The PDK used here is ASAP7 with modified .lib files: the timing, capacitance and power values were changed, while the .lef, .gds and wire RC files are unchanged. All results below are for the modified .lib, and differ from what the original PDK gives.

## src/rtl/regfile_wb_arbiter_pkg.sv

```systemverilog
// Shared constants for the register-file writeback arbiter.
package regfile_wb_arbiter_pkg;

  localparam int unsigned XLEN     = 32;
  localparam int unsigned AW       = 5;
  localparam int unsigned NREGS    = 1 << AW;
  localparam int unsigned REG_ZERO = 0;

endpackage

```

## src/rtl/regfile_wb_arbiter_if.sv

```systemverilog
// Writeback request bus, register-file write port and scoreboard query signals.
// slave: the arbiter; master: the writeback sources plus the issue stage.
interface regfile_wb_arbiter_if #(
  parameter int unsigned N_REQ = 3,
  parameter int unsigned XLEN  = regfile_wb_arbiter_pkg::XLEN,
  parameter int unsigned AW    = regfile_wb_arbiter_pkg::AW
);
  import regfile_wb_arbiter_pkg::*;

  logic [N_REQ-1:0]      req_valid;
  logic [N_REQ*AW-1:0]   req_addr;
  logic [N_REQ*XLEN-1:0] req_data;
  logic [N_REQ-1:0]      req_ready;

  logic                  wb_we;
  logic [AW-1:0]         wb_addr;
  logic [XLEN-1:0]       wb_data;

  logic                  rsv_valid;
  logic [AW-1:0]         rsv_addr;
  logic [AW-1:0]         rs1_addr;
  logic [AW-1:0]         rs2_addr;
  logic                  rs1_busy;
  logic                  rs2_busy;
  logic                  stall;

  modport master (
    output req_valid, req_addr, req_data, rsv_valid, rsv_addr, rs1_addr, rs2_addr,
    input  req_ready, wb_we, wb_addr, wb_data, rs1_busy, rs2_busy, stall
  );

  modport slave (
    input  req_valid, req_addr, req_data, rsv_valid, rsv_addr, rs1_addr, rs2_addr,
    output req_ready, wb_we, wb_addr, wb_data, rs1_busy, rs2_busy, stall
  );

endinterface

```

## src/rtl/regfile_wb_arbiter_rr_arbiter.sv

```systemverilog
// One-hot arbiter for the writeback port. Round-robin by default; with
// WB_FIXED_PRIO_EN defined it becomes fixed priority (lowest index wins) and
// carries no pointer state.
module regfile_wb_arbiter_rr_arbiter #(
  parameter int unsigned N = 3
) (
  input  logic         clk,
  input  logic         rst,
  input  logic [N-1:0] i_req,
  output logic [N-1:0] o_gnt
);
  import regfile_wb_arbiter_pkg::*;

`ifdef WB_FIXED_PRIO_EN

  // Grant the lowest-indexed requester.
  always_comb begin
    o_gnt = '0;
    for (int unsigned i = 0; i < N; i++) begin
      if (i_req[i] && (o_gnt == '0)) o_gnt[i] = 1'b1;
    end
  end

`else

  localparam int unsigned PW = $clog2(N);

  logic [PW-1:0] r_ptr;
  logic [PW-1:0] w_ptr_d;
  logic [PW-1:0] w_idx;
  logic          w_found;

  // Search upward from the pointer (wrapping); first requester wins and the
  // pointer moves just past it. Every grant is a transfer since ready == grant.
  always_comb begin
    o_gnt   = '0;
    w_found = 1'b0;
    w_ptr_d = r_ptr;
    w_idx   = '0;
    for (int unsigned i = 0; i < N; i++) begin
      w_idx = PW'((32'(r_ptr) + i) % N);
      if (!w_found && i_req[w_idx]) begin
        w_found      = 1'b1;
        o_gnt[w_idx] = 1'b1;
        w_ptr_d      = (32'(w_idx) == N - 1) ? '0 : w_idx + 1'b1;
      end
    end
  end

  // Round-robin pointer register.
  always_ff @(posedge clk or posedge rst) begin
    if (rst) r_ptr <= '0;
    else     r_ptr <= w_ptr_d;
  end

`endif

endmodule

```

## src/rtl/regfile_wb_arbiter.sv

```systemverilog
// Register-file writeback arbiter: shares the single write port among N_REQ
// sources (one grant per cycle), registers the granted write, and keeps a
// per-register pending-write scoreboard for RAW stalls at issue.
// Define WB_FIXED_PRIO_EN for fixed-priority arbitration instead of round-robin.
module regfile_wb_arbiter #(
  parameter int unsigned N_REQ = 3,
  parameter int unsigned XLEN  = regfile_wb_arbiter_pkg::XLEN,
  parameter int unsigned AW    = regfile_wb_arbiter_pkg::AW
) (
  input logic                 clk,
  input logic                 rst,
  regfile_wb_arbiter_if.slave bus
);
  import regfile_wb_arbiter_pkg::*;

  localparam int unsigned NumRegs = 1 << AW;

  logic [N_REQ-1:0]   w_gnt;
  logic               w_any;
  logic [AW-1:0]      w_gnt_addr;
  logic [XLEN-1:0]    w_gnt_data;
  logic               w_gnt_real;

  logic               r_wb_we;
  logic [AW-1:0]      r_wb_addr;
  logic [XLEN-1:0]    r_wb_data;

  logic [NumRegs-1:0] r_busy;
  logic [NumRegs-1:0] w_busy_d;

  regfile_wb_arbiter_rr_arbiter #(
    .N (N_REQ)
  ) u_arb (
    .clk   (clk),
    .rst   (rst),
    .i_req (bus.req_valid),
    .o_gnt (w_gnt)
  );

  assign bus.req_ready = w_gnt;
  assign w_any         = |w_gnt;
  // x0 writes are accepted but never reach the register file.
  assign w_gnt_real    = w_any && (w_gnt_addr != AW'(REG_ZERO));

  // Select the granted requester's address and data.
  always_comb begin
    w_gnt_addr = '0;
    w_gnt_data = '0;
    for (int unsigned i = 0; i < N_REQ; i++) begin
      if (w_gnt[i]) begin
        w_gnt_addr = bus.req_addr[i*AW +: AW];
        w_gnt_data = bus.req_data[i*XLEN +: XLEN];
      end
    end
  end

  // Writeback stage: one-cycle registered write; address/data hold when idle.
  always_ff @(posedge clk or posedge rst) begin
    if (rst) begin
      r_wb_we   <= 1'b0;
      r_wb_addr <= '0;
      r_wb_data <= '0;
    end else begin
      r_wb_we <= w_gnt_real;
      if (w_any) begin
        r_wb_addr <= w_gnt_addr;
        r_wb_data <= w_gnt_data;
      end
    end
  end

  assign bus.wb_we   = r_wb_we;
  assign bus.wb_addr = r_wb_addr;
  assign bus.wb_data = r_wb_data;

  // Scoreboard next state: clear applied first so a same-edge reservation of
  // the same register wins; x0 is never busy.
  always_comb begin
    w_busy_d = r_busy;
    if (w_any)         w_busy_d[w_gnt_addr]   = 1'b0;
    if (bus.rsv_valid) w_busy_d[bus.rsv_addr] = 1'b1;
    w_busy_d[0] = 1'b0;
  end

  // Scoreboard register.
  always_ff @(posedge clk or posedge rst) begin
    if (rst) r_busy <= '0;
    else     r_busy <= w_busy_d;
  end

  assign bus.rs1_busy = r_busy[bus.rs1_addr];
  assign bus.rs2_busy = r_busy[bus.rs2_addr];
  assign bus.stall    = bus.rs1_busy | bus.rs2_busy;

endmodule

```

## src/flat_wrapper.sv

```systemverilog
// flat-port wrapper written by rule: the top's interface ports become plain ports
module regfile_wb_arbiter_flat import regfile_wb_arbiter_pkg::*;
#(
  parameter int unsigned N_REQ = 3,
  parameter int unsigned XLEN  = regfile_wb_arbiter_pkg::XLEN,
  parameter int unsigned AW    = regfile_wb_arbiter_pkg::AW
)
  (clk, rst, bus_req_valid, bus_req_addr, bus_req_data, bus_rsv_valid, bus_rsv_addr, bus_rs1_addr, bus_rs2_addr, bus_req_ready, bus_wb_we, bus_wb_addr, bus_wb_data, bus_rs1_busy, bus_rs2_busy, bus_stall);
  regfile_wb_arbiter_if #(.N_REQ(N_REQ), .XLEN(XLEN), .AW(AW)) bus_i ();
  input logic clk;
  input logic rst;
  input wire logic [$bits(bus_i.req_valid)-1:0] bus_req_valid;
  input wire logic [$bits(bus_i.req_addr)-1:0] bus_req_addr;
  input wire logic [$bits(bus_i.req_data)-1:0] bus_req_data;
  input wire logic [$bits(bus_i.rsv_valid)-1:0] bus_rsv_valid;
  input wire logic [$bits(bus_i.rsv_addr)-1:0] bus_rsv_addr;
  input wire logic [$bits(bus_i.rs1_addr)-1:0] bus_rs1_addr;
  input wire logic [$bits(bus_i.rs2_addr)-1:0] bus_rs2_addr;
  output wire logic [$bits(bus_i.req_ready)-1:0] bus_req_ready;
  output wire logic [$bits(bus_i.wb_we)-1:0] bus_wb_we;
  output wire logic [$bits(bus_i.wb_addr)-1:0] bus_wb_addr;
  output wire logic [$bits(bus_i.wb_data)-1:0] bus_wb_data;
  output wire logic [$bits(bus_i.rs1_busy)-1:0] bus_rs1_busy;
  output wire logic [$bits(bus_i.rs2_busy)-1:0] bus_rs2_busy;
  output wire logic [$bits(bus_i.stall)-1:0] bus_stall;
  assign bus_i.req_valid = bus_req_valid;
  assign bus_i.req_addr = bus_req_addr;
  assign bus_i.req_data = bus_req_data;
  assign bus_i.rsv_valid = bus_rsv_valid;
  assign bus_i.rsv_addr = bus_rsv_addr;
  assign bus_i.rs1_addr = bus_rs1_addr;
  assign bus_i.rs2_addr = bus_rs2_addr;
  assign bus_req_ready = bus_i.req_ready;
  assign bus_wb_we = bus_i.wb_we;
  assign bus_wb_addr = bus_i.wb_addr;
  assign bus_wb_data = bus_i.wb_data;
  assign bus_rs1_busy = bus_i.rs1_busy;
  assign bus_rs2_busy = bus_i.rs2_busy;
  assign bus_stall = bus_i.stall;
  regfile_wb_arbiter #(.N_REQ(N_REQ), .XLEN(XLEN), .AW(AW)) u_core (.clk(clk), .rst(rst), .bus(bus_i));
endmodule
```

## config.mk

```make
export PLATFORM = asap7
export DESIGN_NAME = regfile_wb_arbiter_flat
export DESIGN_NICKNAME = d
export VERILOG_FILES = /design/src/rtl/regfile_wb_arbiter_pkg.sv /design/src/rtl/regfile_wb_arbiter_if.sv /design/src/rtl/regfile_wb_arbiter_rr_arbiter.sv /design/src/rtl/regfile_wb_arbiter.sv /design/src/flat_wrapper.sv
export SDC_FILE = /design/constraint.sdc
export NUM_CORES = 1
export LEC_CHECK = 0
export ABC_AREA = 1
export BUFFER_PORTS_ARGS = -buffer_cell BUFx2_ASAP7_75t_R
export CORE_UTILIZATION = 54
export CORNER = TC
export DETAILED_ROUTE_END_ITERATION = 16
export HOLD_SLACK_MARGIN = 3.0
export PLACE_DENSITY_LB_ADDON = 0.1
export REMOVE_ABC_BUFFERS = 1
export SYNTH_ARGS = -nofsm -noshare
export SYNTH_HDL_FRONTEND = slang
export SYNTH_SLANG_ARGS = --single-unit
export TC_NLDM_LIB_FILES = /design/modified/asap7sc7p5t_AO_RVT_TT_nldm_211120.lib /design/modified/asap7sc7p5t_INVBUF_RVT_TT_nldm_220122.lib /design/modified/asap7sc7p5t_OA_RVT_TT_nldm_211120.lib /design/modified/asap7sc7p5t_SIMPLE_RVT_TT_nldm_211120.lib /design/modified/asap7sc7p5t_SEQ_RVT_TT_nldm_220123.lib
```

## constraint.sdc

```tcl
# times in ps, capacitances in fF
create_clock -name clk -period 210 [get_ports clk]
set_input_delay 42 -clock clk [delete_from_list [all_inputs] [get_ports clk]]
set_output_delay 42 -clock clk [all_outputs]
set_load 0.5 [all_outputs]
```

## asap7_excerpts/config.mk

```make
# Excerpt of asap7/config.mk
# The design's config.mk overrides what is set with ?=.
export DONT_USE_CELLS          = *x1p*_ASAP7* *xp*_ASAP7*
export DONT_USE_CELLS          += SDF* ICG*
export PLACE_DENSITY ?= 0.60
export MIN_ROUTING_LAYER       ?= M2
export MIN_CLK_ROUTING_LAYER   ?= M4
export MAX_ROUTING_LAYER       ?= M7
```

## asap7_excerpts/tech.lef

```lef
# Excerpt of asap7/lef/asap7_tech_1x_201209.lef
LAYER M1
  TYPE ROUTING ;
  DIRECTION VERTICAL ;
  PITCH 0.036 ;
  WIDTH 0.018 ;
END M1
LAYER M2
  TYPE ROUTING ;
  DIRECTION HORIZONTAL ;
  WIDTH 0.018 ;
  PITCH 0.045 0.036 ;
END M2
LAYER M3
  TYPE ROUTING ;
  DIRECTION VERTICAL ;
  PITCH 0.036 ;
  WIDTH 0.018 ;
END M3
LAYER M4
  TYPE ROUTING ;
  DIRECTION HORIZONTAL ;
  PITCH 0.048 ;
  WIDTH 0.024 ;
END M4
LAYER M5
  TYPE ROUTING ;
  DIRECTION VERTICAL ;
  PITCH 0.048 ;
  WIDTH 0.024 ;
END M5
LAYER M6
  TYPE ROUTING ;
  DIRECTION HORIZONTAL ;
  PITCH 0.064 ;
  WIDTH 0.032 ;
END M6
LAYER M7
  TYPE ROUTING ;
  DIRECTION VERTICAL ;
  PITCH 0.064 ;
  WIDTH 0.032 ;
  TYPE ROUTING ;
  DIRECTION VERTICAL ;
END M7
# Excerpt of asap7/lef/asap7sc7p5t_28_R_1x_220121a.lef
SITE asap7sc7p5t
  CLASS CORE ;
  SIZE 0.054 BY 0.270 ;
END asap7sc7p5t
```

## asap7_excerpts/setRC.tcl

```tcl
# Excerpt of asap7/setRC.tcl
# Resistance in kohm and capacitance in fF, per um of wire. Final timing uses extracted values instead.
set_layer_rc -layer M2 -resistance 4.62311E-02 -capacitance 1.84542E-01
set_layer_rc -layer M3 -resistance 3.63251E-02 -capacitance 1.53955E-01
set_layer_rc -layer M4 -resistance 2.03083E-02 -capacitance 1.89434E-01
set_layer_rc -layer M5 -resistance 1.93005E-02 -capacitance 1.71593E-01
set_layer_rc -layer M6 -resistance 1.18619E-02 -capacitance 1.76146E-01
set_layer_rc -layer M7 -resistance 1.25311E-02 -capacitance 1.47030E-01
set_wire_rc -signal -resistance 3.23151E-02 -capacitance 1.73323E-01
set_wire_rc -clock -resistance 5.13971E-02 -capacitance 1.44549E-01
```

## asap7_excerpts/modified/cells.lib

```liberty
/* modified .lib (not the original values) */
/* Excerpt of the modified library that the flow read. It holds, for a selection of cell families,
   the type with the most instances after synthesis of the first run. Some cells of the worst setup
   path after synthesis of the first run are included. Delay tables are given for some arcs of that
   path, cut to the rows and columns near its slews and loads. Where several tables fit an arc's
   edges, the slowest sets its delay; tables that set no delay on this path are left out. The other
   tables are samples, cut to their first index points. Units and nominal conditions, the same in
   each file, are given once. Everything else is left out. */
/* /design/modified/asap7sc7p5t_AO_RVT_TT_nldm_211120.lib (modified) */
library (asap7sc7p5t_AO_RVT_TT_nldm_211120) {
  delay_model : table_lookup;
  capacitive_load_unit (1,ff);
  leakage_power_unit : "1pW";
  time_unit : "1ps";
  voltage_unit : "1V";
  nom_voltage : 0.7;
  lu_table_template (delay_template_7x7_x1) {
    variable_1 : input_net_transition;
    variable_2 : total_output_net_capacitance;
  }
  cell (AO21x1_ASAP7_75t_R) {
    area : 0.08748;
    leakage_power () {
      value : 55.8132;
    }
    pin (Y) {
      direction : output;
      function : "(A1 * A2) + (B)";
      timing () {
        related_pin : "A1";
        timing_sense : positive_unate;
        timing_type : combinational;
        cell_fall (delay_template_7x7_x1) {
          index_1 ("5, 10, 20, 40");
          index_2 ("0.72, 1.44, 2.88");
          values ( \
            "13.3981, 15.4638, 19.0399", \
            "14.3946, 16.4629, 20.0457", \
            "16.6106, 18.6709, 22.2558", \
            "20.3453, 22.4758, 26.1094" \
          );
        }
      }
      timing () {
        related_pin : "B";
        timing_sense : positive_unate;
        timing_type : combinational;
        when : "(!A1 * A2)";
        cell_fall (delay_template_7x7_x1) {
          index_1 ("5, 10");
          index_2 ("0.72, 1.44, 2.88");
          values ( \
            "14.1508, 16.2256, 19.807", \
            "14.9997, 17.0747, 20.6539" \
          );
        }
      }
    }
    pin (A1) {
      direction : input;
      capacitance : 0.500422;
    }
    pin (A2) {
      direction : input;
      capacitance : 0.513018;
    }
    pin (B) {
      direction : input;
      capacitance : 0.513663;
    }
  }
}
/* /design/modified/asap7sc7p5t_INVBUF_RVT_TT_nldm_220122.lib (modified) */
library (asap7sc7p5t_INVBUF_RVT_TT_nldm_211120) {
  lu_table_template (delay_template_7x7_x1) {
    variable_1 : input_net_transition;
    variable_2 : total_output_net_capacitance;
  }
  cell (BUFx2_ASAP7_75t_R) {
    area : 0.0729;
    leakage_power () {
      value : 65.4845;
    }
    pin (Y) {
      direction : output;
      function : "A";
      timing () {
        related_pin : "A";
        timing_sense : positive_unate;
        timing_type : combinational;
        cell_rise (delay_template_7x7_x1) {
          index_1 ("5, 10");
          index_2 ("1.44, 2.88, 5.76, 11.52");
          values ( \
            "10.1121, 12.0919, 15.6595, 22.4896", \
            "11.1735, 13.1117, 16.7447, 23.5342" \
          );
        }
      }
    }
    pin (A) {
      direction : input;
      capacitance : 0.36331;
    }
  }
  cell (INVx1_ASAP7_75t_R) {
    area : 0.04374;
    leakage_power () {
      value : 40.4155;
    }
    pin (Y) {
      direction : output;
      function : "!A";
      timing () {
        related_pin : "A";
        timing_sense : negative_unate;
        timing_type : combinational;
        cell_fall (delay_template_7x7_x1) {
          index_1 ("10, 20, 40");
          index_2 ("2.88, 5.76");
          values ( \
            "11.8694, 19.3194", \
            "14.7214, 22.1576", \
            "19.6666, 28.0392" \
          );
        }
      }
    }
    pin (A) {
      direction : input;
      capacitance : 0.446348;
    }
  }
}
/* /design/modified/asap7sc7p5t_OA_RVT_TT_nldm_211120.lib (modified) */
library (asap7sc7p5t_OA_RVT_TT_nldm_211120) {
  lu_table_template (delay_template_7x7_x1) {
    variable_1 : input_net_transition;
    variable_2 : total_output_net_capacitance;
  }
  power_lut_template (power_template_7x7_x1) {
    variable_1 : input_transition_time;
    variable_2 : total_output_net_capacitance;
  }
  cell (OAI21x1_ASAP7_75t_R) {
    area : 0.11664;
    leakage_power () {
      value : 95.2578;
    }
    pin (Y) {
      direction : output;
      function : "(!A1 * !A2) + (!B)";
      timing () {
        related_pin : "A2";
        timing_sense : negative_unate;
        timing_type : combinational;
        cell_fall (delay_template_7x7_x1) {
          index_1 ("5, 10");
          index_2 ("0.72, 1.44");
          values ( \
            "5.47702, 6.91891", \
            "6.31376, 7.76795" \
          );
        }
      }
      internal_power () {
        related_pin : "B";
        when : "(!A1 * A2)";
        rise_power (power_template_7x7_x1) {
          index_1 ("5, 10, 20");
          index_2 ("0.72, 1.44");
          values ( \
            "0.268613, 0.271498", \
            "0.260788, 0.266014", \
            "0.257388, 0.258915" \
          );
        }
      }
    }
    pin (A1) {
      direction : input;
      capacitance : 1.00116;
    }
    pin (A2) {
      direction : input;
      capacitance : 0.857247;
    }
    pin (B) {
      direction : input;
      capacitance : 1.12562;
    }
  }
}
/* /design/modified/asap7sc7p5t_SIMPLE_RVT_TT_nldm_211120.lib (modified) */
library (asap7sc7p5t_SIMPLE_RVT_TT_nldm_211120) {
  lu_table_template (delay_template_7x7_x1) {
    variable_1 : input_net_transition;
    variable_2 : total_output_net_capacitance;
  }
  power_lut_template (power_template_7x7_x1) {
    variable_1 : input_transition_time;
    variable_2 : total_output_net_capacitance;
  }
  cell (AND3x1_ASAP7_75t_R) {
    area : 0.08748;
    leakage_power () {
      value : 66.5016;
    }
    pin (Y) {
      direction : output;
      function : "(A * B * C)";
      timing () {
        related_pin : "A";
        timing_sense : positive_unate;
        timing_type : combinational;
        cell_rise (delay_template_7x7_x1) {
          index_1 ("5, 10, 20");
          index_2 ("0.72, 1.44, 2.88");
          values ( \
            "15.3322, 17.9799, 22.5079", \
            "16.2393, 18.9201, 23.3961", \
            "18.2456, 20.8493, 25.3694" \
          );
        }
      }
    }
    pin (A) {
      direction : input;
      capacitance : 0.572062;
    }
    pin (B) {
      direction : input;
      capacitance : 0.536425;
    }
    pin (C) {
      direction : input;
      capacitance : 0.535721;
    }
  }
  cell (NAND2x1_ASAP7_75t_R) {
    area : 0.08748;
    leakage_power () {
      value : 74.8131;
    }
    pin (Y) {
      direction : output;
      function : "(!A) + (!B)";
      timing () {
        related_pin : "A";
        timing_sense : negative_unate;
        timing_type : combinational;
        cell_rise (delay_template_7x7_x1) {
          index_1 ("5, 10");
          index_2 ("0.72, 1.44, 2.88");
          values ( \
            "6.33003, 8.13819, 11.6649", \
            "7.37642, 9.24394, 12.7589" \
          );
        }
      }
      internal_power () {
        related_pin : "B";
        rise_power (power_template_7x7_x1) {
          index_1 ("5, 10, 20");
          index_2 ("0.72, 1.44");
          values ( \
            "0.197773, 0.20564", \
            "0.189992, 0.196156", \
            "0.182295, 0.186985" \
          );
        }
      }
    }
    pin (A) {
      direction : input;
      capacitance : 0.910968;
    }
    pin (B) {
      direction : input;
      capacitance : 0.911105;
    }
  }
  cell (NOR2x1_ASAP7_75t_R) {
    area : 0.08748;
    leakage_power () {
      value : 73.8565;
    }
    pin (Y) {
      direction : output;
      function : "(!A * !B)";
      timing () {
        related_pin : "A";
        timing_sense : negative_unate;
        timing_type : combinational;
        cell_rise (delay_template_7x7_x1) {
          index_1 ("5, 10, 20");
          index_2 ("0.72, 1.44");
          values ( \
            "6.93212, 9.02769", \
            "8.05518, 10.1673", \
            "9.83828, 12.1885" \
          );
        }
      }
    }
    pin (A) {
      direction : input;
      capacitance : 0.75102;
    }
    pin (B) {
      direction : input;
      capacitance : 0.762885;
    }
  }
  cell (OR3x1_ASAP7_75t_R) {
    area : 0.08748;
    leakage_power () {
      value : 54.3326;
    }
    pin (Y) {
      direction : output;
      function : "(A) + (B) + (C)";
      timing () {
        related_pin : "A";
        timing_sense : positive_unate;
        timing_type : combinational;
        cell_rise (delay_template_7x7_x1) {
          index_1 ("5, 10");
          index_2 ("0.72, 1.44, 2.88");
          values ( \
            "7.45063, 9.1644, 12.4212", \
            "8.38902, 10.0995, 13.3615" \
          );
        }
      }
    }
    pin (A) {
      direction : input;
      capacitance : 0.502783;
    }
    pin (B) {
      direction : input;
      capacitance : 0.470103;
    }
    pin (C) {
      direction : input;
      capacitance : 0.470346;
    }
  }
  cell (TIEHIx1_ASAP7_75t_R) {
    area : 0.04374;
    leakage_power () {
      value : 0.491026;
    }
    pin (H) {
      direction : output;
      function : "1";
    }
  }
}
/* /design/modified/asap7sc7p5t_SEQ_RVT_TT_nldm_220123.lib (modified) */
library (asap7sc7p5t_SEQ_RVT_TT_nldm_220123) {
  lu_table_template (delay_template_7x7) {
    variable_1 : input_net_transition;
    variable_2 : total_output_net_capacitance;
  }
  power_lut_template (passive_power_template_7x1) {
    variable_1 : input_transition_time;
  }
  cell (DFFASRHQNx1_ASAP7_75t_R) {
    area : 0.37908;
    leakage_power () {
      value : 253.928;
    }
    pin (QN) {
      direction : output;
      function : "IQN";
      timing () {
        related_pin : "CLK";
        timing_sense : non_unate;
        timing_type : rising_edge;
        cell_rise (delay_template_7x7) {
          index_1 ("5, 10");
          index_2 ("0.72, 1.44, 2.88");
          values ( \
            "32.823, 36.1425, 41.601", \
            "33.9268, 37.2452, 42.7075" \
          );
        }
      }
    }
    pin (CLK) {
      direction : input;
      capacitance : 0.361061;
      internal_power () {
        when : "(!D * !RESETN * !SETN * !QN)";
        rise_power (passive_power_template_7x1) {
          index_1 ("5, 10");
          values ( \
            "0.37649, 0.372392" \
          );
        }
      }
    }
    pin (D) {
      direction : input;
      capacitance : 0.43811;
    }
    pin (RESETN) {
      direction : input;
      capacitance : 0.577036;
    }
    pin (SETN) {
      direction : input;
      capacitance : 0.841971;
    }
    ff (IQN,IQNN) {
      clear : "!SETN";
      clocked_on : "CLK";
      next_state : "!D";
      preset : "!RESETN";
    }
  }
}
```

The following results are with the modified .lib, not the original.
# Word-level counts from Yosys, hierarchy flattened
# Cells that the tools add are included.
[totals] elab_cells=86 out_inout_bits=44 input_bits=132 ff_bits=71
[op_classes] n_lt_le_gt_ge=12 n_reduce_logical=13 n_bitwise=6 add_sub_neg=5 muxes=39 eq_ne=3 div=3
[ops] cell="32-bit 2-to-1 mux" n=5
[ops] cell="32-bit by 2-bit remainder unit with 32-bit output, second input constant" n=2
[ops] cell="32-bit bitwise AND" n=1
[ops] cell="2-bit by 2-bit remainder unit with 32-bit output, second input constant" n=1
[ops] cell="32-bit inverter" n=1
[ops] cell="32-bit bitwise OR" n=1
[ops] cell="5-bit by 6-bit < comparator with 1-bit output, second input constant" n=4
[ops] cell="5-bit 2-to-1 mux" n=3
[ops] cell="1-bit 2-to-1 mux" n=12
[ops] cell="2-bit 2-to-1 mux" n=6
[ops] cell="1-bit binary-select mux with 5-bit select" n=2
[ops] cell="1-bit demux with 5-bit select" n=2
[ops] cell="5-bit by 1-bit >= comparator with 1-bit output, second input constant" n=2
[ops] cell="2-bit by 3-bit < comparator with 1-bit output, second input constant" n=3
[ops] cell="3-bit 2-to-1 mux" n=3
[ops] cell="1-bit logical AND" n=8
[ops] cell="2-bit by 1-bit adder with 2-bit output, second input constant" n=3
[ops] cell="1-bit binary-select mux with 2-bit select" n=3
[ops] cell="1-bit demux with 2-bit select" n=3
[ops] cell="2-bit == test, second input constant" n=3
[ops] cell="2-bit by 1-bit >= comparator with 1-bit output, second input constant" n=3
[ops] cell="3-bit bitwise OR" n=2
[ops] cell="5-bit nonzero test" n=1
[ops] cell="2-bit by 1-bit adder with 3-bit output, second input constant" n=1
[ops] cell="5 further kinds" n=6

# Longest topological paths before layout
# Gate-level depths: netlist of the first run.
[depth] word_depth=22 ltp_mapped=14 mapped_depth_nobuf=12

# Hierarchy
# Synthesis of the first run repeated with hierarchy kept, for this count alone.
[hier_totals] hier_cells=686 hier_area_um2=80.205
[modules_own_cells] mod="regfile_wb_arbiter" cells_per_inst=640 n_inst=1 seq_area_each_um2=26.157 area_each_um2=74.489
[modules_own_cells] mod="regfile_wb_arbiter_rr_arbiter" cells_per_inst=46 n_inst=1 seq_area_each_um2=0.758 area_each_um2=5.715

# Least setup slack after synthesis of the first run
# Ideal clock, no wire load.
[synth_path] path_type="input -> output" startpoint="input bus_rs2_addr[0]" endpoint="output bus_stall" path_buffers=2 stages=10 path_slack_ps=6.7 t_required_ps=168.0 arrival_time_ps=161.3 path_cell_list="BUFx2 -> INVx1 -> BUFx2 -> AO21x1 -> AO21x1 -> AO21x1 -> AO21x1 -> NAND2x1 -> OAI21x1 -> NAND2x1"
[synth_between] elab_chain_len=3
[synth_lines] item="start, declared" line_no="flat_wrapper.sv:18" text="input wire logic [$bits(bus_i.rs2_addr)-1:0] bus_rs2_addr;"
[synth_lines] item="1-bit binary-select mux with 5-bit select" line_no="regfile_wb_arbiter.sv:92" text="assign bus.rs2_busy = r_busy[bus.rs2_addr];"
[synth_lines] item="1-bit 2-to-1 mux (not written as such)" line_no="regfile_wb_arbiter.sv:92"
[synth_lines] item="1-bit bitwise OR" line_no="regfile_wb_arbiter.sv:93" text="assign bus.stall = bus.rs1_busy | bus.rs2_busy;"
[synth_lines] item="end, declared" line_no="flat_wrapper.sv:25" text="output wire logic [$bits(bus_i.stall)-1:0] bus_stall;"
# No other way between the ends. The select of a mux whose other input is x is not followed.

# Final worst setup path of the first run
[layout_path] startpoint="register u_core.u_arb.r_ptr[0]" endpoint="output bus_req_ready[1]"
[layout_between] elab_chain_len=10 word_cells_on_any_way=37 cone_classes="add/sub: 2; div: 3; order compare: 6; mux: 17; bitwise: 2; reduce/logical: 7"
[layout_lines] item="start, declared" line_no="regfile_wb_arbiter_rr_arbiter.sv:28" text="logic [PW-1:0] r_ptr;"
[layout_lines] item="start signal, assigned" line_no="regfile_wb_arbiter_rr_arbiter.sv:53" text="else r_ptr <= w_ptr_d;"
[layout_lines] item="2-bit by 1-bit adder with 3-bit output / 2-bit by 2-bit remainder unit with 32-bit output (equally long branches)" line_no="regfile_wb_arbiter_rr_arbiter.sv:41" text="w_idx = PW'((32'(r_ptr) + i) % N);"
[layout_lines] item="32-bit by 2-bit remainder unit with 32-bit output (tied with other cells)" line_no="regfile_wb_arbiter_rr_arbiter.sv:41"
[layout_lines] item="2-bit by 3-bit < comparator with 1-bit output (not written as such) (tied with other cells)" line_no="regfile_wb_arbiter_rr_arbiter.sv:44" text="o_gnt[w_idx] = 1'b1;"
[layout_lines] item="1-bit logical AND (not written as such) (tied with other cells)" line_no="regfile_wb_arbiter_rr_arbiter.sv:44"
[layout_lines] item="1-bit 2-to-1 mux (not written as such) (tied with other cells)" line_no="regfile_wb_arbiter_rr_arbiter.sv:44"
[layout_lines] item="1-bit demux with 2-bit select (tied with other cells)" line_no="regfile_wb_arbiter_rr_arbiter.sv:44"
[layout_lines] item="3-bit bitwise OR (no line) / 1-bit 2-to-1 mux (equally long branches)"
[layout_lines] item="3-bit 2-to-1 mux / 1-bit zero test (equally long branches)" line_no="regfile_wb_arbiter_rr_arbiter.sv:42" text="if (!w_found && i_req[w_idx]) begin"
[layout_lines] item="3-bit bitwise OR (no line) / 1-bit logical AND (equally long branches)"
[layout_lines] item="3-bit 2-to-1 mux (*)" line_no="regfile_wb_arbiter_rr_arbiter.sv:42"
[layout_lines] item="end, declared" line_no="flat_wrapper.sv:19" text="output wire logic [$bits(bus_i.req_ready)-1:0] bus_req_ready;"
# Mark *: on every way between the ends. The rest lies on a longest branch, timed or not. The select of a mux whose other input is x is not followed.

# The excerpt's cells in the synthesized netlist of the first run
[synth_cells_by_type] cell="INVx1" n=95 area_um2=4.155
[synth_cells_by_type] cell="NAND2x1" n=75 area_um2=6.561
[synth_cells_by_type] cell="DFFASRHQNx1" n=71 area_um2=26.915
[synth_cells_by_type] cell="OAI21x1" n=71 area_um2=8.281
[synth_cells_by_type] cell="AO21x1" n=57 area_um2=4.986
[synth_cells_by_type] cell="BUFx2" n=29 area_um2=2.114
[synth_cells_by_type] cell="AND3x1" n=18 area_um2=1.575
[synth_cells_by_type] cell="NOR2x1" n=14 area_um2=1.225
[synth_cells_by_type] cell="OR3x1" n=5 area_um2=0.437
[synth_cells_by_type] cell="TIEHIx1" n=1 area_um2=0.044
[synth_cells_by_type] cell="other types (17)" n=137 area_um2=17.890
[synth_cells_by_type] cell="total" n=573 area_um2=74.183

# Worst setup path after synthesis of the first run, arc by arc
# Ideal clock, no wire load.
[synth_path_start] path_type="input -> output" port_arrival_ps=42.0
[synth_arcs] cell="BUFx2" arc="A to Y" edge_in_out="rise to rise" in_slew_ps=0.0 fanout=7 output_load_fF=3.36 cell_delay_ps=11.7 out_arrival_ps=53.7
[synth_arcs] cell="INVx1" arc="A to Y" edge_in_out="rise to fall" in_slew_ps=11.1 fanout=7 output_load_fF=3.36 cell_delay_ps=13.4 out_arrival_ps=67.1
[synth_arcs] cell="BUFx2" arc="A to Y" edge_in_out="fall to fall" in_slew_ps=19.6 fanout=10 output_load_fF=5.04 cell_delay_ps=18.0 out_arrival_ps=85.1
[synth_arcs] cell="AO21x1" arc="A1 to Y" edge_in_out="fall to fall" in_slew_ps=12.6 fanout=1 output_load_fF=0.51 cell_delay_ps=14.4 out_arrival_ps=99.5
[synth_arcs] cell="AO21x1" arc="B to Y" edge_in_out="fall to fall" in_slew_ps=5.8 fanout=1 output_load_fF=0.49 cell_delay_ps=13.6 out_arrival_ps=113.1
[synth_arcs] cell="AO21x1" arc="A1 to Y" edge_in_out="fall to fall" in_slew_ps=5.8 fanout=1 output_load_fF=0.49 cell_delay_ps=12.9 out_arrival_ps=126.0
[synth_arcs] cell="AO21x1" arc="A1 to Y" edge_in_out="fall to fall" in_slew_ps=5.7 fanout=1 output_load_fF=0.88 cell_delay_ps=14.0 out_arrival_ps=140.0
[synth_arcs] cell="NAND2x1" arc="A to Y" edge_in_out="fall to rise" in_slew_ps=7.4 fanout=1 output_load_fF=0.86 cell_delay_ps=7.2 out_arrival_ps=147.2
[synth_arcs] cell="OAI21x1" arc="A2 to Y" edge_in_out="rise to fall" in_slew_ps=8.8 fanout=2 output_load_fF=1.32 cell_delay_ps=7.3 out_arrival_ps=154.6
[synth_arcs] cell="NAND2x1" arc="A to Y" edge_in_out="fall to rise" in_slew_ps=9.6 fanout=1 output_load_fF=0.50 cell_delay_ps=6.7 out_arrival_ps=161.3
[synth_capture] arrival_time_ps=161.3 t_required_ps=168.0 path_slack_ps=6.7

The following results are with the modified .lib, not the original.
==> results.sh, run 1 <==
export IMPL_synth_comb_area_leader="compound AO/OA/AOI/OAI gates"
export IMPL_crit_required_ps=168
export IMPL_clk_latency_ps=34
export IMPL_syn_area_per_cell_sq_um=0.129
export IMPL_dr_wl_m3_um=888
export IMPL_rrSetupSlack_ps=3
export IMPL_synth_xor_xnor_area_share=0
export IMPL_worst_slew_pin_slew_ps=74.4
export IMPL_crit_slowest_cell="DFFASRHQNx1"
export IMPL_crit_type="reg -> out"
export IMPL_grt_setup_unrepaired="true"
export IMPL_area_growth_pct=32.3
export IMPL_portBuffers=175
export IMPL_crit_fanout=6
export IMPL_finalMaxSlewViolations=0
export IMPL_avgViaCountPerCell=6.74
export IMPL_cts_buffers=9
export IMPL_hold_violations=0
export IMPL_rows=43
export IMPL_cts_sinks=71
export IMPL_syn_cell_area_sq_um=74.2
export IMPL_synthSimpleGateAreaFrac=0.197
export IMPL_p_per_area_nw_per_um2=30200
export IMPL_antenna_cells=0
export IMPL_holdPathStages=3
export IMPL_fin_total_pwr_mw=2.97
export IMPL_initial_utilization=0.548
export IMPL_grt_start_max_net_pins=72
export IMPL_die_area_sq_um=188
export IMPL_peakVddDrop_v=0.0102
export IMPL_finalSetupViolations=4
export IMPL_netlist_top_cell_by_area="DFFASRHQNx1"
export IMPL_cts_tree="done"
export IMPL_drc=0
export IMPL_arrival_ps=172
export IMPL_root_buffer="BUFx4"
export IMPL_worstPathCellList="BUFx6f > INVx8 > NAND2x2 > AOI21x1 > OR2x2 > NAND2x2 > OAI21x1 > OR2x2 > BUFx12f > BUFx6f"
export IMPL_end_kind="output port"
export IMPL_postSynthCellCount=573
export IMPL_layout_drive_gt1_share=0.364
export IMPL_dp_hpwl_um=1430
export IMPL_fmax_mhz=4670
export IMPL_nNetsFinal=970
export IMPL_violations="negative setup slack"
export IMPL_wl_m4_um=274
export IMPL_clk_pin_slew_ps=12
export IMPL_min_delay_path_class="in -> reg"
export IMPL_first_global_vias=6139
export IMPL_outcome="complete, but fails checks"
export IMPL_wl_per_cell_um=1.96
export IMPL_final_area_sq_um=98.2
export IMPL_post_route_util=0.725
export IMPL_clock_skew_final_ps=2.11
export IMPL_drtAntennaViolNets=0
export IMPL_htree_levels=3
export IMPL_layout_setup_ws_ps=-4.04
export IMPL_start_kind="flop"
export IMPL_io_pins=176
export IMPL_cap_violations=0
export IMPL_yosysWarnings=1
export IMPL_yosysSeqAreaShare=0.363
export IMPL_overflow=0
export IMPL_grt_pass1_wl_um=2920
export IMPL_ctsLongestPathBuffers=2
export IMPL_routed_wl_um=1820
export IMPL_fp_dieW_um=13.7
export IMPL_die_h_um=13.7
export IMPL_wl_m2_um=570
export IMPL_r2r_cells=15
export IMPL_drt_iter0_drc=103
export IMPL_synth_area_leaders="DFFASRHQNx1, OAI21x1, NAND2x1"
export IMPL_drtPass1Iterations=4
export IMPL_place_area_sq_um=92.1
export IMPL_vias=6262
export IMPL_dp_slack_ps=0.424
export IMPL_synth_distinct_cells=27
export IMPL_synth_adder_area_share=0
export IMPL_synth_compound_area_frac=0.342
export IMPL_relSlewSlack=0.768
export IMPL_min_period_over_period=1.02
export IMPL_coreArea_sq_um=135
export IMPL_gp_congestion=0.576
export IMPL_ys_seq_elements=71
export IMPL_cp_slowest_stage_delay_ps=35
export IMPL_p_leak_nw=44.8
export IMPL_yosysTopAreaCellShare=0.363
export IMPL_min_period_ps=214
export IMPL_grt_total_usage=0.119
export IMPL_tns_ps=-8.04
==> timing repair <==
item,4_1_cts,5_1_grt
endpoints found under the setup margin,6,22
setup buffers,12,12
hold buffers,0,0
pin swaps,16,17
resized for setup,18,6
gates cloned,2,0
==> path summary, 6_finish.rpt <==
path                                         from                      to
max                         u_core.u_arb.r_ptr[0]        bus_req_ready[1]
min                              bus_req_data[80]  u_core.bus.wb_data[16]
max reg2reg                 u_core.u_arb.r_ptr[0]        u_core.r_busy[7]
min reg2reg                u_core.bus.wb_data[13]  u_core.bus.wb_data[13]
max in group asynchronous                     rst   u_core.u_arb.r_ptr[0]
min in group asynchronous                     rst       u_core.r_busy[16]
==> final cells by class <==
type / count / area (sq um)
clock buffer: 13 / 1.50
clock inverter: 3 / 0.219
fill: 713 / 37.3
inverter: 97 / 4.58
multi-input combinational: 373 / 40.5
sequential: 71 / 26.9
tap: 86 / 2.51
tie: 71 / 3.11
timing repair buffer: 215 / 18.9
==> state kept, by name, indices dropped and copies added, names as in the netlist <==
name,cells
u_core.bus.wb_addr,5
u_core.bus.wb_data,32
u_core.bus.wb_we,1
u_core.r_busy,31
u_core.u_arb.r_ptr,2
==> routing by layer <==
| layer | part of all wire | vias to the layer above | track usage |
|---|---|---|---|
| M6 | 0 | 0 | 0 |
| M5 | 0.049 | 0 | 0.0452 |
| M7 | 0 | - | 0 |
| M3 | 0.49 | 479 | 0.236 |
| M4 | 0.15 | 101 | 0.0664 |
| M2 | 0.31 | 3302 | 0.239 |
| M1 | - | 2380 | - |
==> report_power, final <==
part           leakage [nW]  internal, mW  switching (mW)
clock                  1.07         0.153           0.117
sequential             10.7         0.952           0.109
combinational          33.0         0.846           0.792
total                  44.8          1.95            1.02
==> kinds of logic after synthesis <==
logic type,after synthesis
AO/OA/AOI/OAI,227
buffers and inverters,129
flip-flops,71
other,1
AND/OR/NAND/NOR,145
==> critical path: cells and delay by family (launching register included) <==
kind / cells / cell delay [ps]
simple gates: 4 / 47
buf+inv: 4 / 38
flops: 1 / 35
compound gates: 2 / 15
==> Yosys cell counts (all sizes together) <==
| cell | number |
|---|---|
| OA21 | 29 |
| AND3 | 18 |
| AO32 | 1 |
| AND2 | 1 |
| OR3 | 5 |
| OAI22 | 1 |
| AO221 | 1 |
| AO21 | 57 |
| OR2 | 4 |
| INV | 97 |
| OA22 | 16 |
| AOI21 | 19 |
| NOR2 | 16 |
| BUF | 32 |
| TIEHI | 1 |
| NAND2 | 82 |
| OR5 | 3 |
| OAI21 | 71 |
| NAND3 | 16 |
| DFFASRHQN | 71 |
| AO22 | 32 |
==> per-stage QoR <==
step | std cells | hold slack (ps)
4_1_cts | 917 | 19.2
5_1_grt | 929 | 17.5
2_1_floorplan | 611 | 33.1
3_3_place_gp | 888 | 34.0
3_5_place_dp | 888 | 34.3
6_report | 929 | 19.4
==> cells in the final DEF, fill, tap and decap left out, types with 16 or more instances in the layout <==
master,Yosys,final
INVx1,95,86
AND3x1,18,18
NAND3x1,16,16
BUFx2,29,171
OA21x2,29,29
NAND2x1,75,74
AO22x1,32,32
AOI21x1,19,19
BUFx6f,1,40
AO21x1,57,57
TIEHIx1,1,71
OAI21x1,71,71
DFFASRHQNx1,71,71
OA22x2,16,16
(Power assumes the default switching activity.)
==> run 2, diff against run 1 <==
--- a/config.mk
+++ b/config.mk
@@ -7,6 +7,7 @@
 export LEC_CHECK = 0
 export ABC_AREA = 1
 export BUFFER_PORTS_ARGS = -buffer_cell BUFx2_ASAP7_75t_R
+export CORE_MARGIN = 1.5
 export CORE_UTILIZATION = 54
 export CORNER = TC
 export DETAILED_ROUTE_END_ITERATION = 16
The following results are with the modified .lib, not the original.
==> run 2 against run 1 <==
The flow still finishes with violations (negative setup slack); critical path depth stayed put; sequential cell count stayed put; utilization is 3.1 points higher; critical path type unchanged; highest routed layer unchanged.
==> results.sh, run 2 (synthesized netlist as in run 1, its figures left out) <==
export IMPL_outcome="complete, but fails checks"
export IMPL_violations="negative setup slack"
export IMPL_crit_required_ps=168
export IMPL_clock_power_share=0.080
export IMPL_dp_slack_ps=6.15
export IMPL_crit_type="reg -> out"
export IMPL_cts_buffers=9
export IMPL_end_kind="output port"
export IMPL_antenna_cells=0
export IMPL_finalSetupViolations=16
export IMPL_fmax_mhz=4670
export IMPL_layout_setup_ws_ps=-4.13
export IMPL_root_buffer="BUFx4"
export IMPL_layout_drive_gt1_share=0.379
export IMPL_portBuffers=175
export IMPL_die_h_um=14.7
export IMPL_overflow=0
export IMPL_first_global_vias=6050
export IMPL_vias=6343
export IMPL_arrival_ps=172
export IMPL_io_pins=176
export IMPL_peakVddDrop_v=0.0101
export IMPL_fp_dieW_um=14.7
export IMPL_drtAntennaViolNets=0
export IMPL_tns_ps=-24.9
export IMPL_post_route_util=0.756
export IMPL_rows=42
export IMPL_clock_skew_final_ps=1.17
export IMPL_drtPass1Iterations=4
export IMPL_power_internal_mw=1.96
export IMPL_fill_cells=667
export IMPL_htree_levels=3
export IMPL_grt_setup_unrepaired="true"
export IMPL_relSlewSlack=0.629
export IMPL_p_leak_nw=46.2
export IMPL_power_frac_comb=0.572
export IMPL_ctsLongestPathBuffers=2
export IMPL_crit_fanout=6
export IMPL_largest_register_ffs=32
export IMPL_nNetsFinal=974
export IMPL_multi_input_area_sq_um=41.9
export IMPL_seq_area_sq_um=26.9
export IMPL_drt_iter0_drc=191
export IMPL_layout_commonest_cell="BUFx2"
export IMPL_cts_tree="done"
export IMPL_coreArea_sq_um=132
export IMPL_initial_utilization=0.561
export IMPL_hold_buffers=0
export IMPL_clk_pin_slew_ps=12
export IMPL_drc=0
export IMPL_min_period_over_period=1.02
export IMPL_p_per_area_nw_per_um2=30500
export IMPL_routed_wl_um=1960
export IMPL_cts_sinks=71
export IMPL_grt_pass1_wl_um=2950
export IMPL_worst_slew_pin_slew_ps=119
export IMPL_cap_violations=0
export IMPL_area_growth_pct=34.8
export IMPL_grt_total_usage=0.107
export IMPL_placed_cells=890
export IMPL_hold_violations=0
export IMPL_start_kind="flop"
export IMPL_fin_total_pwr_mw=3.05
export IMPL_gp_congestion=0.587
export IMPL_min_delay_path_class="in -> async"
export IMPL_wl_per_cell_um=2.11
export IMPL_die_area_sq_um=217
export IMPL_swShare=0.356
export IMPL_finalMaxSlewViolations=0
export IMPL_dp_hpwl_um=1500
export IMPL_seqPwrFrac=0.348
export IMPL_grt_start_max_net_pins=72
export IMPL_min_period_ps=214
export IMPL_final_cell_mix="BUFx2, INVx1, NAND2x1"
export IMPL_stdcell_count=931
export IMPL_avgViaCountPerCell=6.81
export IMPL_switchingPower_mw=1.09
export IMPL_clk_latency_ps=33
run 2: changes by cell type in the layout (fill, tap and decap cells not counted), sizes merged:
cell and delta:
BUF +5, OR2 -1
run 2: area by class of cell:
cell class	instances	share of cell area
repair buffers	220	0.196
tie cells	71	0.0310
multi-input cells	372	0.419
inverters	97	0.0456
clock buffers	13	0.0130
clock inverters	3	0.00233
flip-flops and latches	71	0.269
well taps	84	0.0245
run 2: worst max-delay path, cell delays in order, from the launching register on:
cell	delay [ps]
DFFASRHQNx1	36
BUFx6f	13
INVx8	8
NAND2x2	7
AOI21x1	11
NOR2x2	9
NAND2x2	9
OAI21x1	8
OR2x2	15
BUFx12f	10
BUFx6f	9
run 2: power groups by stage:
stage	Sequential [mW]	Combinational, mW	Clock (mW)
global placement	1.07	1.38	0
finish	1.06	1.74	0.245
floorplan	1.06	0.987	0
CTS	1.06	1.56	0.246
global route	1.07	1.82	0.261
detailed placement	1.07	1.41	0
run 2: per-stage QoR:
step | hold slack (ps) | instance area (sq um)
finish | 15.6 | 100
global route | 17.1 | 100
CTS | 18.4 | 96.5
detailed placement | 34.5 | 92.6
global placement | 34.2 | 92.6
floorplan | 33.1 | 74.5
run 2: worst paths after layout:
| path | start | to | slack, ps | depth (start not counted) |
|---|---|---|---|---|
| worst max-delay path | u_core.u_arb.r_ptr[1] | bus_req_ready[1] | -4 | 10 |
| worst max register to register | u_core.u_arb.r_ptr[1] | u_core.r_busy[21] | -3 | 15 |
| worst min register to register | u_core.bus.wb_data[0] | u_core.bus.wb_data[0] | 34 | 1 |
| max in group asynchronous | rst | u_core.bus.wb_data[6] | 151 | 3 |
| worst min-delay path | rst | u_core.bus.wb_data[14] | 16 | 3 |
| min in group clk | bus_req_data[78] | u_core.bus.wb_data[14] | 19 | 3 |
run 2: metal layers:
metal	GRT usage	routed length, um	up-vias
M7	0	0	-
M6	0	0	0
M5	0.0490	138	0
M4	0.0590	273	119
M3	0.217	970	481
M2	0.203	579	3365
M1	-	-	2378
run 2: what timing repair did:
item | 4_1_cts | 5_1_grt
gates cloned | 1 | 0
hold endpoints to repair | 0 | 0
pin swaps | 19 | 28
setup buffers | 12 | 14
gates resized for setup | 18 | 16
setup endpoints to repair | 6 | 35
